## config.mk

```make
export PLATFORM = asap7
export DESIGN_NAME = dac_setpoint_ramp_flat
export DESIGN_NICKNAME = d
export VERILOG_FILES = /design/src/rtl/dac_ramp_pkg.sv /design/src/rtl/dac_setpoint_ramp_if.sv /design/src/rtl/dac_ramp_channel.sv /design/src/rtl/dac_setpoint_ramp.sv /design/src/flat_wrapper.sv
export SDC_FILE = /design/constraint.sdc
export NUM_CORES = 1
export LEC_CHECK = 0
export BUFFER_PORTS_ARGS = -buffer_cell BUFx2_ASAP7_75t_R
export CORE_AREA = 1 1 19.5 19.7
export CORNER = TC
export CTS_CLUSTER_SIZE = 20
export DETAILED_ROUTE_END_ITERATION = 12
export DIE_AREA = 0 0 20.5 20.7
export PLACE_DENSITY_LB_ADDON = 0.2
export SETUP_SLACK_MARGIN = 5.0
export SYNTH_ARGS = -nofsm -noshare
export SYNTH_HDL_FRONTEND = slang
export SYNTH_SLANG_ARGS = --single-unit
```

## constraint.sdc

```tcl
# times in ps, capacitances in fF
create_clock -name clk_in -period 1600 [get_ports clk_in]
set_input_delay 160 -clock clk_in [delete_from_list [all_inputs] [get_ports clk_in]]
set_output_delay 160 -clock clk_in [all_outputs]
set_load 0.5 [all_outputs]
```

## src/rtl/dac_ramp_pkg.sv

```systemverilog
// Shared widths, reset code and channel state encoding for the DAC setpoint ramp.
package dac_ramp_pkg;
    localparam int              DATA_W     = 16;
    localparam int              RATE_W     = 16;
    localparam logic [15:0]     RESET_CODE = 16'h8000;

    typedef enum logic {
        IDLE = 1'b0,
        RAMP = 1'b1
    } ch_state_e;
endpackage

```

## src/rtl/dac_setpoint_ramp_if.sv

```systemverilog
// Setpoint command bus: valid/ready handshake plus channel, target, step and rate.
interface dac_setpoint_ramp_if #(
    parameter int DATA_W = dac_ramp_pkg::DATA_W,
    parameter int RATE_W = dac_ramp_pkg::RATE_W
);
    logic              cmd_valid;
    logic              cmd_ready;
    logic              cmd_ch;
    logic [DATA_W-1:0] cmd_target;
    logic [DATA_W-1:0] cmd_step;
    logic [RATE_W-1:0] cmd_rate;

    modport master (
        output cmd_valid, cmd_ch, cmd_target, cmd_step, cmd_rate,
        input  cmd_ready
    );

    modport slave (
        input  cmd_valid, cmd_ch, cmd_target, cmd_step, cmd_rate,
        output cmd_ready
    );
endinterface

```

## src/rtl/dac_ramp_channel.sv

```systemverilog
// One DAC channel: IDLE/RAMP FSM, inter-step counter and clamped step arithmetic.
module dac_ramp_channel #(
    parameter int                DATA_W     = dac_ramp_pkg::DATA_W,
    parameter int                RATE_W     = dac_ramp_pkg::RATE_W,
    parameter logic [DATA_W-1:0] RESET_CODE = dac_ramp_pkg::RESET_CODE
) (
    input  logic              clk_in,
    input  logic              rst_in_n,
    input  logic              load,
    input  logic [DATA_W-1:0] cmd_target,
    input  logic [DATA_W-1:0] cmd_step,
    input  logic [RATE_W-1:0] cmd_rate,
    output logic [DATA_W-1:0] code,
    output logic              busy,
    output logic              update
);
    import dac_ramp_pkg::*;

    ch_state_e         state_q, state_d;
    logic [RATE_W-1:0] cnt_q, cnt_d;
    logic [RATE_W-1:0] rate_q, rate_d;
    logic [DATA_W-1:0] tgt_q, tgt_d;
    logic [DATA_W-1:0] step_q, step_d;
    logic [DATA_W-1:0] code_q, code_d;
    logic              upd_q, upd_d;

    // One extra bit keeps the sign of target-current; magnitude then fits DATA_W+1 bits.
    logic [DATA_W:0]   diff;
    logic [DATA_W:0]   mag;

    always_comb begin
        diff    = {1'b0, tgt_q} - {1'b0, code_q};
        mag     = diff[DATA_W] ? (~diff + (DATA_W+1)'(1)) : diff;

        state_d = state_q;
        cnt_d   = cnt_q;
        rate_d  = rate_q;
        tgt_d   = tgt_q;
        step_d  = step_q;
        code_d  = code_q;
        upd_d   = 1'b0;

        // A new command takes priority over a step due on the same edge.
        if (load) begin
            tgt_d   = cmd_target;
            step_d  = cmd_step;
            rate_d  = cmd_rate;
            cnt_d   = cmd_rate;
            state_d = RAMP;
        end else if (state_q == RAMP) begin
            if (cnt_q != '0) begin
                cnt_d = cnt_q - RATE_W'(1);
            end else begin
                cnt_d = rate_q;
                if (step_q == '0 || mag <= {1'b0, step_q}) begin
                    code_d  = tgt_q;
                    state_d = IDLE;
                end else if (diff[DATA_W]) begin
                    code_d = code_q - step_q;
                end else begin
                    code_d = code_q + step_q;
                end
                upd_d = (code_d != code_q);
            end
        end
    end

    always_ff @(posedge clk_in) begin
        if (!rst_in_n) begin
            state_q <= IDLE;
            cnt_q   <= '0;
            rate_q  <= '0;
            tgt_q   <= RESET_CODE;
            step_q  <= '0;
            code_q  <= RESET_CODE;
            upd_q   <= 1'b0;
        end else begin
            state_q <= state_d;
            cnt_q   <= cnt_d;
            rate_q  <= rate_d;
            tgt_q   <= tgt_d;
            step_q  <= step_d;
            code_q  <= code_d;
            upd_q   <= upd_d;
        end
    end

    assign code   = code_q;
    assign busy   = (state_q == RAMP);
    assign update = upd_q;
endmodule

```

## src/rtl/dac_setpoint_ramp.sv

```systemverilog
// Two-channel DAC setpoint ramp: command decode, ready and the shared update strobe.
module dac_setpoint_ramp #(
    parameter int                DATA_W     = dac_ramp_pkg::DATA_W,
    parameter int                RATE_W     = dac_ramp_pkg::RATE_W,
    parameter logic [DATA_W-1:0] RESET_CODE = dac_ramp_pkg::RESET_CODE
) (
    input  logic                clk_in,
    input  logic                rst_in_n,
    dac_setpoint_ramp_if.slave  cmd,
    output logic [DATA_W-1:0]   DAC1_out,
    output logic [DATA_W-1:0]   DAC2_out,
    output logic                dac_update,
    output logic [1:0]          busy
);
    import dac_ramp_pkg::*;

    logic                   ready_q, ready_d;
    logic                   accept;
    logic [1:0]             load;
    logic [1:0]             upd;
    logic [1:0][DATA_W-1:0] code;

    // Ready comes up one cycle after reset release and then stays high.
    assign ready_d = 1'b1;

    always_ff @(posedge clk_in) begin
        if (!rst_in_n) ready_q <= 1'b0;
        else           ready_q <= ready_d;
    end

    always_comb begin
        accept  = cmd.cmd_valid & ready_q;
        load[0] = accept & ~cmd.cmd_ch;
        load[1] = accept &  cmd.cmd_ch;
    end

    for (genvar g = 0; g < 2; g++) begin : g_ch
        dac_ramp_channel #(
            .DATA_W     (DATA_W),
            .RATE_W     (RATE_W),
            .RESET_CODE (RESET_CODE)
        ) u_ch (
            .clk_in     (clk_in),
            .rst_in_n   (rst_in_n),
            .load       (load[g]),
            .cmd_target (cmd.cmd_target),
            .cmd_step   (cmd.cmd_step),
            .cmd_rate   (cmd.cmd_rate),
            .code       (code[g]),
            .busy       (busy[g]),
            .update     (upd[g])
        );
    end

    assign cmd.cmd_ready = ready_q;
    assign DAC1_out      = code[0];
    assign DAC2_out      = code[1];
    assign dac_update    = |upd;
endmodule

```

## src/flat_wrapper.sv

```systemverilog
// flat-port wrapper written by rule: the top's interface ports become plain ports
module dac_setpoint_ramp_flat import dac_ramp_pkg::*;
#(
    parameter int                DATA_W     = dac_ramp_pkg::DATA_W,
    parameter int                RATE_W     = dac_ramp_pkg::RATE_W,
    parameter logic [DATA_W-1:0] RESET_CODE = dac_ramp_pkg::RESET_CODE
)
  (clk_in, rst_in_n, DAC1_out, DAC2_out, dac_update, busy, cmd_cmd_valid, cmd_cmd_ch, cmd_cmd_target, cmd_cmd_step, cmd_cmd_rate, cmd_cmd_ready);
  dac_setpoint_ramp_if #(.DATA_W(DATA_W), .RATE_W(RATE_W)) cmd_i ();
  input  logic clk_in;
  input  logic rst_in_n;
  output logic [DATA_W-1:0] DAC1_out;
  output logic [DATA_W-1:0] DAC2_out;
  output logic dac_update;
  output logic [1:0] busy;
  input wire logic [$bits(cmd_i.cmd_valid)-1:0] cmd_cmd_valid;
  input wire logic [$bits(cmd_i.cmd_ch)-1:0] cmd_cmd_ch;
  input wire logic [$bits(cmd_i.cmd_target)-1:0] cmd_cmd_target;
  input wire logic [$bits(cmd_i.cmd_step)-1:0] cmd_cmd_step;
  input wire logic [$bits(cmd_i.cmd_rate)-1:0] cmd_cmd_rate;
  output wire logic [$bits(cmd_i.cmd_ready)-1:0] cmd_cmd_ready;
  assign cmd_i.cmd_valid = cmd_cmd_valid;
  assign cmd_i.cmd_ch = cmd_cmd_ch;
  assign cmd_i.cmd_target = cmd_cmd_target;
  assign cmd_i.cmd_step = cmd_cmd_step;
  assign cmd_i.cmd_rate = cmd_cmd_rate;
  assign cmd_cmd_ready = cmd_i.cmd_ready;
  dac_setpoint_ramp #(.DATA_W(DATA_W), .RATE_W(RATE_W), .RESET_CODE(RESET_CODE)) u_core (.clk_in(clk_in), .rst_in_n(rst_in_n), .cmd(cmd_i), .DAC1_out(DAC1_out), .DAC2_out(DAC2_out), .dac_update(dac_update), .busy(busy));
endmodule
```

# Word-level counts from Yosys, hierarchy flattened
# Cells that the tools add are included.
[word_totals]
reg_bits = 165
out_inout_bits = 36
[op_classes]
n_bitwise = 13
reduce_logical = 13
eq_ne = 2
n_lt_le_gt_ge = 2
mux = 27
add_sub_neg = 10
[op_table]
columns = ["cell", "count"]
rows = [
  ["2-to-1 mux 16 bit", 16],
  ["adder 17 x 1 -> 17 bit, second input constant", 2],
  ["less-or-equal comparator 17 x 16 -> 1 bit", 2],
  ["2-to-1 mux 17 bit", 2],
  ["NOT 17 bit", 2],
  ["subtractor 16 x 16 -> 17 bit", 2],
  ["adder 16 bit", 2],
  ["zero test 16 bit", 2],
  ["inequality test 16 bit", 2],
  ["nonzero test 16 bit", 2],
  ["subtractor 16 x 1 -> 16 bit, second input constant", 2],
  ["subtractor 16 bit", 2],
  ["2-to-1 mux 1 bit", 9],
  ["NOT 1 bit", 8],
  ["OR reduction 4 bit", 2],
  ["AND reduction 3 bit", 2],
  ["nonzero test 2 bit", 2],
  ["bitwise AND 1 bit", 3],
  ["logical OR 1 bit", 2],
  ["OR reduction 2 bit", 1],
]

# Depth between registers and ports, before layout
# Gate-level depths: netlist of run 1.
[logic_depth]
word_depth = 11
mapped_depth = 24
ltp_nobuf = 23

# Cells and area by module
# From an unflattened synthesis of run 1, not the netlist that was laid out.
[hier_totals]
cells_unflattened = 1954
hier_area_um2 = 239.899
[modules_own_cells]
columns = ["module", "cells_each", "area_per_inst_um2", "instances"]
rows = [
  ["dac_ramp_channel", 974, 119.541, 2],
  ["dac_setpoint_ramp", 6, 0.816, 1],
]

# Least setup slack after synthesis of run 1
# OpenSTA, ideal clock, no wires.
[synth_timing]
path_kind = "flip-flop to flip-flop"
start = "register u_core.g_ch[1].u_ch.code_q[0]"
end = "register u_core.g_ch[1].u_ch.code_q[12]"
synth_period_minus_slack_ps = 779.9
arrival_time_ps = 773.1
path_stages_with_launch = 25
setup_slack_ps = 820.1
cell_sequence = "DFFHQNx1 -> INVx2 -> NAND2x1 -> FAx1 -> NOR2x2 -> MAJx2 -> OA211x2 -> OA22x2 -> AOI21x1 -> BUFx6f -> OA211x2 -> OR5x1 -> NAND2x1 -> FAx1 -> INVx1 -> AO21x1 -> AO222x2 -> OA211x2 -> OR4x1 -> MAJx2 -> MAJx2 -> XNOR2x1 -> OR4x1 -> AO21x1 -> OA211x2"
[synth_between]
elab_chain_cells = 10
[synth_rtl]
columns = ["item", "line", "rtl"]
rows = [
  ["start, declared", "dac_ramp_channel.sv:24", "logic [DATA_W-1:0] code_q, code_d;"],
  ["start signal, assigned", "dac_ramp_channel.sv:83", "code_q <= code_d;"],
  ["subtractor 16 x 16 -> 17 bit", "dac_ramp_channel.sv:32", "diff = {1'b0, tgt_q} - {1'b0, code_q};"],
  ["NOT 17 bit", "dac_ramp_channel.sv:33", "mag = diff[DATA_W] ? (~diff + (DATA_W+1)'(1)) : diff;"],
  ["adder 17 x 1 -> 17 bit", "dac_ramp_channel.sv:33", ""],
  ["2-to-1 mux 17 bit", "dac_ramp_channel.sv:33", ""],
  ["less-or-equal comparator 17 x 16 -> 1 bit", "dac_ramp_channel.sv:55", "if (step_q == '0 || mag <= {1'b0, step_q}) begin"],
  ["logical OR 1 bit", "dac_ramp_channel.sv:55", ""],
  ["2-to-1 mux 16 bit *", "dac_ramp_channel.sv:55", ""],
  ["2-to-1 mux 16 bit *", "dac_ramp_channel.sv:51", "if (cnt_q != '0) begin"],
  ["2-to-1 mux 16 bit *", "dac_ramp_channel.sv:50", "end else if (state_q == RAMP) begin"],
  ["2-to-1 mux 16 bit *", "dac_ramp_channel.sv:44", "if (load) begin"],
]
# Every way passes the cells marked *; elsewhere a longest branch is shown, timed or not. The select of a mux whose other input is x is not followed.
# A chain may end at the register's enable or synchronous reset.

# Worst setup path in the final report of run 1
[layout_timing]
start = "register u_core.g_ch[1].u_ch.code_q[0]"
end = "register u_core.g_ch[1].u_ch.code_q[13]"
# Same word-level chain as after synthesis.

==> metrics.yaml, run 1 <==
worst_ep_arrival_time_ps: 977
cts.hold.buffers_added: 0
pre_cts_ws_ps: 721
clkSlewWorstSetupHoldPaths_ps: 18
final-max-slew-violation-count: 0
dr.pass1.iters: 4
cp.required_ps: 1684
syn_inst: 1795
htreeDepth: 4
grt-ovfl-total: 0
ir_drop_mv: 0.993
synth_area_leaders: "DFFHQNx1 22%, XNOR2x2 9.5%, OA211x2 9.0%, OA21x2 5.0%, AND2x2 4.7%"
cts_setup_buffers: 0
clk_latency_ps: 90
p_leak_nw: 211
ys_ff_latch: 165
min_period_ps: 893
drive_gt1_share_pct: 48.1
synth_top_area_cell: "DFFHQNx1"
crit_path_max_fanout: 44
rows: 68
cts.path.max_buffers: 2
drt_iter0_markers: 476
maxCapViolCount: 0
slew_headroom_pct: 22.2
yosys.area.top_type_share_pct: 22.0
portBuffers: 87
rsz0062_at_grt: "no"
core_area_um2: 339
antenna_cells: 0
die_h_um: 20.7
critPathSlowestCell: "AO32x1"
yosysSeqAreaShare_pct: 22.0
ys_top_cells_by_count: "169 x OA211x2, 165 x DFFHQNx1, 138 x INVx1"
cts-resized-gates: 0
tightest_slew_ps: 249
timing.hold.ws_ps: 66.5
ys_dominant_reg_cell: "DFFHQNx1"
cp_common_cell: "NOR2x2"
slowest_delay_ps: 97
hpwlAfterDp_um: 3420
die-area_um2: 424
place.gp.congestion: 0.596
finalNetCount: 1847
ys_warn_count: 1
fin_skew_ps: 7.10
dr_total_vias: 16373
drt_wl_total_um: 4670
grt_pass1_vias: 14613
cts_buffers: 17
end_kind: "flop"
hold_viol: 0
worstSetupPathType: "flop to flop"
routedWlPerCell_um: 2.41
synth_async_sr_flop_share_pct: 0
cts_tree: "done"
synth.distinct_cells: 50
die_x_um: 20.5
fin_setup_tns_ps: 0
status: "finished clean"
grt_max_degree: 95
ant_nets: 0
timing.fmax_mhz: 1120
root_buffer: "BUFx4"
power.density_mw_per_mm2: 2620
crit_chain: "INVx2 -> NAND2x1 -> FAx1 -> NOR2x2 -> MAJx2 -> OA211x2 -> OA22x2 -> AOI21x1 -> BUFx3 -> AND2x2 -> XNOR2x2 -> AO22x1 -> OR5x1 -> AO21x1 -> OR3x1 -> NOR2x1 -> AO32x1 -> NOR2x2 -> AND5x1 -> OR4x1"
ios: 88
vias_per_cell: 8.45
drc: 0
syn-num-nets: 1853
fin_ws_ps: 707
grtUsageTotal_pct: 13.2
startpoint_type: "flop"
grt_pass1_wl_um: 7280
period_share_pct: 55.8
finalSetupViolCount: 0
cts_sinks: 165
syn_area_um2: 219
syn_to_final_growth_pct: 3.71
yosysMostFrequentCell: "OA211x2"
hp-class: "flop to flop"
start_util_pct: 64.6
postSynthAreaPerCell_um2: 0.122
-- critical path: cells and delay by family (launching register included) --
kind                     cells  cell delay, ps
AO/OA/AOI/OAI                6             239
buffers and inverters        2              89
AND/OR/NAND/NOR              9             342
flip-flops                   1              68
adder cells (fa/ha/maj)      2              87
XOR/XNOR                     1              37
-- state kept, by name (all words and copies together) (netlist names) --
signal / cells
u_core.g_ch.u_ch.cnt_q: 32
u_core.g_ch.u_ch.update: 2
u_core.g_ch.u_ch.step_q: 32
u_core.g_ch.u_ch.code: 32
u_core.g_ch.u_ch.busy: 2
u_core.g_ch.u_ch.tgt_q: 32
u_core.g_ch.u_ch.rate_q: 32
u_core.cmd.cmd_ready: 1
-- metrics by stage --
step / area [µm²] / power [mW] / util (%) / cells
finish: 227 / 0.595 / 67.0 / 1937
detailed placement: 221 / 0.473 / 65.1 / 1906
global route: 227 / 0.611 / 67.0 / 1937
CTS: 227 / 0.593 / 67.0 / 1937
floorplan: 219 / 0.450 / - / 1795
global placement: 221 / 0.471 / 65.1 / 1906
-- power by group --
part	total, mW	switching, mW	internal (mW)
Sequential	0.141	0.00986	0.131
Combinational	0.331	0.166	0.165
Clock	0.122	0.0558	0.0664
Total	0.595	0.232	0.363
-- path summary, 6_finish.rpt --
| path | startpoint | depth (start not counted) | slack [ps] | to |
|---|---|---|---|---|
| setup / recovery | u_core.g_ch[1].u_ch.code[0] | 20 | 707 | u_core.g_ch[1].u_ch.code[13] |
| hold reg to reg | u_core.g_ch[0].u_ch.rate_q[15] | 2 | 67 | u_core.g_ch[0].u_ch.rate_q[15] |
| setup reg to reg | u_core.g_ch[1].u_ch.code[0] | 20 | 707 | u_core.g_ch[1].u_ch.code[13] |
| hold / removal | u_core.g_ch[0].u_ch.rate_q[15] | 2 | 67 | u_core.g_ch[0].u_ch.rate_q[15] |
-- per-layer routing --
layer / wire length [µm] / share of wire, % / vias to the layer above / global-route usage, %
M2: 1750 / 37 / 9035 / 31.4
M1: - / - / 6330 / -
M5: 115 / 2.5 / 0 / 3.05
M4: 486 / 10 / 89 / 2.67
M6: 0 / 0 / 0 / 0
M7: 0 / 0 / - / 0
M3: 2320 / 50 / 919 / 27.0
-- cell usage in the layout, fill, tap and decap left out, types with 9 or more instances in the layout --
cell | synthesis | layout
AND2x2 | 117 | 117
AND3x1 | 65 | 65
AND4x1 | 22 | 22
AND5x1 | 10 | 10
AO21x1 | 99 | 99
AO221x1 | 10 | 10
AO22x1 | 11 | 11
AO31x2 | 13 | 13
AO32x1 | 11 | 11
AOI211x1 | 12 | 12
AOI21x1 | 37 | 37
BUFx10 | 0 | 18
BUFx2 | 102 | 87
DFFHQNx1 | 165 | 165
INVx1 | 138 | 138
MAJx2 | 32 | 32
NAND2x1 | 107 | 107
NAND3x1 | 10 | 10
NOR2x1 | 43 | 43
NOR3x1 | 9 | 9
OA211x2 | 169 | 169
OA21x2 | 107 | 107
OAI21x1 | 61 | 61
OR2x2 | 104 | 104
OR3x1 | 57 | 57
OR4x1 | 26 | 26
OR5x1 | 12 | 12
XNOR2x2 | 130 | 130
XOR2x2 | 28 | 28
-- cell type report --
type	count	area, µm²
Clock buffer	22	4.72
Multi-Input combinational cell	1367	155
Clock inverter	9	1.76
Tap cell	136	3.97
Sequential cell	165	48.1
Fill cell	1803	112
Timing Repair Buffer	95	7.17
Inverter	143	6.33
-- kinds of logic after synthesis --
logic type | synth area share, %
DFF | 22.0
and+or+nand+nor | 24.9
buffers and inverters | 7.23
xor gates and xnor gates | 12.1
AOI/OAI and AO/OA | 31.3
adders and majority gates | 2.48
Note: power is estimated with default switching activity, not from simulation.
==> run 2: changes to the inputs <==
- CORE_AREA: 1 1 19.5 19.7 -> 1 1 20.8 21
- DIE_AREA: 0 0 20.5 20.7 -> 0 0 21.8 22
- clock period: 1600 -> 730 ps (I/O delays scaled with it)
==> metrics.yaml, run 2 (synthesized netlist as in run 1, its figures left out) <==
status: "finished clean"
die_x_um: 21.8
tightest_slew_ps: 239
final-max-slew-violation-count: 0
ant_nets: 0
die_h_um: 22
fin_skew_ps: 9.20
fin_ws_ps: 5.36
hold_viol: 0
clkSlewWorstSetupHoldPaths_ps: 19
pre_cts_ws_ps: -8.69
sw_frac_of_total_pct: 38.9
worstSetupPathType: "flop to flop"
min_path_cells: 2
fin_cells: 2034
portBuffers: 87
cts_buffers: 17
ff2ff_setup_slack_ps: 5
m2_length_um: 1940
hp-class: "input pin to flop"
rows: 73
cts.path.max_buffers: 2
ir_drop_mv: 1.77
crit_path_max_fanout: 5
grt_max_degree: 106
start_util_pct: 56.2
seq_power_share_pct: 23.2
p_leak_nw: 228
cts_tree: "done"
wl_m4_um: 507
min_period_ps: 725
grt_pass1_vias: 14833
finalSetupViolCount: 0
cts_sinks: 165
drt_iter0_markers: 438
rsz0062_at_grt: "yes"
antenna_cells: 0
clkPwrFrac_pct: 17.3
place.gp.congestion: 0.605
layout_commonest_cell: "OA211x2"
ios: 88
syn_to_final_growth_pct: 7.45
drt_wl_total_um: 5070
startpoint_type: "flop"
switchingPower_mw: 0.515
hpwlAfterDp_um: 3720
routedWlPerCell_um: 2.49
grt-ovfl-total: 0
htreeDepth: 4
hold_path_end: "u_core.g_ch[1].u_ch.step_q[12]"
worst_ep_arrival_time_ps: 810
vias_per_cell: 8.32
timing.hold.ws_ps: 11.9
grtUsageTotal_pct: 12.5
finalNetCount: 1934
period_share_pct: 99.3
die-area_um2: 480
dr.pass1.iters: 4
mostFrequentLayoutCells: "169 x OA211x2, 165 x DFFHQNx1, 137 x INVx1"
regToRegEndpoint: "u_core.g_ch[1].u_ch.code[12]"
grt_pass1_wl_um: 7740
final_util_pct: 60.4
ff2ff_path_depth: 23
dr_wl_m3_um: 2560
root_buffer: "BUFx4"
rr_startpoint: "u_core.g_ch[1].u_ch.code[0]"
timing.fmax_mhz: 1380
drc: 0
dr_total_vias: 16919
clk_latency_ps: 94
cp.required_ps: 816
p_int_mw: 0.809
slew_headroom_pct: 25.4
dp_cells: 1962
end_kind: "flop"
core_area_um2: 390
power.density_mw_per_mm2: 5620
p_total_mw: 1.32
maxCapViolCount: 0
pwr-share-comb_pct: 59.5
drive_gt1_share_pct: 50.7
hp-start: "cmd_cmd_step[12]"
-- run 2: cell types whose count changed in the layout (fill, tap and decap cells not counted), sizes merged --
cell     change
CKINVDC      -1
BUF         +88
-- run 2: area by class of cell --
cell class | instances | area, µm²
Clock buffer | 23 | 3.98
Clock inverter | 8 | 1.22
Fill cell | 2082 | 154
Inverter | 143 | 6.34
Multi-Input combinational cell | 1367 | 155
Sequential cell | 165 | 48.1
Tap cell | 146 | 4.26
Timing Repair Buffer | 182 | 16.2
-- run 2: metal layers --
layer | track usage (%) | share of wire [%]
M6 | 0 | 0
M4 | 3.45 | 10
M2 | 29.0 | 38
M3 | 25.9 | 51
M7 | 0 | 0
M5 | 2.17 | 1.3
-- run 2: how the worst max path moves through the flow --
| stage | start | to | slack, ps | depth (start not counted) |
|---|---|---|---|---|
| 2_1_floorplan | u_core.g_ch[1].u_ch.code[0] | u_core.g_ch[1].u_ch.code[12] | -49 | 24 |
| 3_3_place_gp | u_core.g_ch[0].u_ch.code[0] | u_core.g_ch[0].u_ch.code[14] | -2 | 22 |
| 3_5_place_dp | u_core.g_ch[1].u_ch.code[0] | u_core.g_ch[1].u_ch.code[13] | -9 | 20 |
| 4_1_cts | u_core.g_ch[1].u_ch.code[0] | u_core.g_ch[1].u_ch.code[5] | 4 | 22 |
| 5_1_grt | u_core.g_ch[1].u_ch.code[0] | u_core.g_ch[1].u_ch.code[12] | -8 | 23 |
| 6_report | u_core.g_ch[1].u_ch.code[0] | u_core.g_ch[1].u_ch.code[12] | 5 | 23 |
-- run 2: what timing repair did --
item                       in CTS  in global routing
pin swaps                       6                 40
hold buffers                    0                  0
setup buffers                   9                 31
setup endpoints to repair      18                 19
gates resized for setup         1                 27
gates cloned                    0                  1
-- run 2: power groups by stage --
stage	clock network, mW	logic [mW]	registers, mW
floorplan	0	0.676	0.310
global placement	0	0.730	0.316
detailed placement	0	0.734	0.316
CTS	0.230	0.747	0.307
global route	0.240	0.817	0.307
finish	0.229	0.788	0.307
-- run 2: critical path, cell delays in order (launching register included) --
cell	delay, ps
DFFHQNx1	57
INVx2	14
NAND2x1	13
FAx1	24
BUFx3	30
NOR2x2	10
MAJx2	30
OA211x2	34
BUFx3	21
NOR3x1	18
XNOR2x2	41
OR4x1	38
AO21x2	33
OR2x6	31
OR4x1	49
AND3x4	35
OA21x2	24
OA211x2	32
AO32x2	47
BUFx12f	25
BUFx6f	18
OR4x1	35
AO21x1	21
OA211x2	35
-- run 2: metrics by stage --
| step | area (µm²) | TNS, ps |
|---|---|---|
| finish | 235 | 0 |
| global placement | 225 | -5.92 |
| global route | 235 | -60.2 |
| CTS | 231 | 0 |
| detailed placement | 225 | -24.6 |
| floorplan | 219 | -88.6 |
==> run 3: changes to the inputs <==
--- a/constraint.sdc
+++ b/constraint.sdc
@@ -4,2 +4,2 @@
 set_output_delay 73 -clock clk_in [all_outputs]
-set_load 0.5 [all_outputs]
+set_load 2 [all_outputs]
==> metrics.yaml, run 3 (synthesized netlist as in run 1, its figures left out) <==
critPathTopFamily: "compound AO/OA/AOI/OAI gates"
dr_total_vias: 17158
seq_area_um2: 48.1
place.gp.congestion: 0.614
worst_ep_arrival_time_ps: 799
power.density_mw_per_mm2: 5690
fin_cells: 2029
cts_buffers: 17
die-area_um2: 480
ios: 88
multiInputGateArea_um2: 155
ir_drop_mv: 2.10
grt_max_degree: 109
routedWlPerCell_um: 2.54
cp.required_ps: 806
ant_nets: 0
dr.pass1.iters: 4
vias_per_cell: 8.46
timing.fmax_mhz: 1380
dp_cells: 1970
finalSetupViolCount: 0
maxCapViolCount: 0
hold_viol: 0
end_kind: "flop"
cts_tree: "done"
path_buf_inv: 5
cts_sinks: 165
rows: 73
drt_wl_total_um: 5150
tightest_slew_ps: 274
antenna_cells: 0
hp-class: "input pin to flop"
syn_to_final_growth_pct: 6.93
start_util_pct: 56.2
core_area_um2: 390
final-max-slew-violation-count: 0
worstSetupPathType: "flop to flop"
drive_gt1_share_pct: 50.7
grtUsageTotal_pct: 12.6
period_share_pct: 99.1
portBuffers: 87
htreeDepth: 4
grt-ovfl-total: 0
grt_pass1_wl_um: 7800
critPathSlowestCell: "DFFHQNx1"
layout_commonest_cell: "OA211x2"
status: "finished clean"
crit_chain: "INVx2 -> NAND2x2 -> FAx1 -> BUFx3 -> NOR2x2 -> MAJx2 -> OA211x2 -> OA22x2 -> BUFx6f -> XOR2x2 -> OR4x1 -> AO21x2 -> OR2x6 -> OA211x2 -> OR5x1 -> OA21x2 -> MAJx2 -> AO32x2 -> BUFx2 -> BUFx3 -> OAI21x1 -> AO21x1 -> OA211x2"
slew_headroom_pct: 14.4
cp_common_cell: "OA211x2"
slowest_delay_ps: 57
crit_path_max_fanout: 7
finalNetCount: 1929
die_x_um: 21.8
drc: 0
hpwlAfterDp_um: 3770
p_leak_nw: 225
mostFrequentLayoutCells: "169 x OA211x2, 165 x DFFHQNx1, 136 x INVx1"
rsz0062_at_grt: "yes"
min_period_ps: 723
grt_pass1_vias: 15035
nFillCells: 2086
clk_latency_ps: 93
p_total_mw: 1.33
cts.path.max_buffers: 2
fin_skew_ps: 10.4
root_buffer: "BUFx4"
die_h_um: 22
startpoint_type: "flop"
clkSlewWorstSetupHoldPaths_ps: 18
drt_iter0_markers: 391
## run 3: changes by cell type in the layout (fill, tap and decap cells not counted), sizes merged
cell,previous run,this run
CKINVDC,2,1
BUF,205,200
OA21,107,108
## run 3: final cells by class
cell class | instances | area share [%]
Sequential cell | 165 | 20.5
Multi-Input combinational cell | 1368 | 66.3
Clock buffer | 24 | 1.92
Clock inverter | 7 | 0.398
Tap cell | 146 | 1.82
Inverter | 143 | 2.71
Timing Repair Buffer | 176 | 6.29
## run 3: timing repair
action,4_1_cts,5_1_grt
resized for setup,4,3
pin swaps,16,10
gates cloned,0,2
hold buffers,0,0
setup buffers,6,20
endpoints found under the setup margin,16,25
## run 3: worst paths after layout
check / from / end / slack, ps / cells after the start
worst min register to register: u_core.g_ch[0].u_ch.rate_q[15] / u_core.g_ch[0].u_ch.rate_q[15] / 68 / 2
worst max register to register: u_core.g_ch[1].u_ch.code[0] / u_core.g_ch[1].u_ch.code[12] / 7 / 23
worst max-delay path: u_core.g_ch[1].u_ch.code[0] / u_core.g_ch[1].u_ch.code[12] / 7 / 23
worst min-delay path: rst_in_n / u_core.cmd.cmd_ready / 4 / 1
## run 3: power breakdown
part	total [mW]	leakage, nW	internal (mW)	switching [mW]
Clock	0.245	7.49	0.131	0.114
Combinational	0.782	181	0.396	0.385
Sequential	0.307	36.7	0.288	0.0185
## run 3: per-layer routing
metal / share of wire [%] / track usage, % / vias to the layer above / wire [µm]
M4: 10 / 3.30 / 93 / 529
M6: 0 / 0 / 0 / 0
M2: 38 / 29.7 / 9532 / 1970
M3: 50 / 25.9 / 1039 / 2570
M5: 1.6 / 2.04 / 0 / 82
M7: 0 / 0 / - / 0
M1: - / - / 6494 / -
## run 3: through the flow
stage	hold slack, ps	util (%)	cell area (µm²)	setup TNS [ps]	setup WS, ps
2_1_floorplan	62.4	-	219	-99.1	-53.8
3_3_place_gp	65.7	58.0	226	-4.53	-4.53
3_5_place_dp	66.3	58.0	226	-44.5	-11.2
4_1_cts	11.4	59.6	232	0	6.34
5_1_grt	3.14	60.1	234	-12.6	-9.14
6_report	3.62	60.1	234	0	6.87
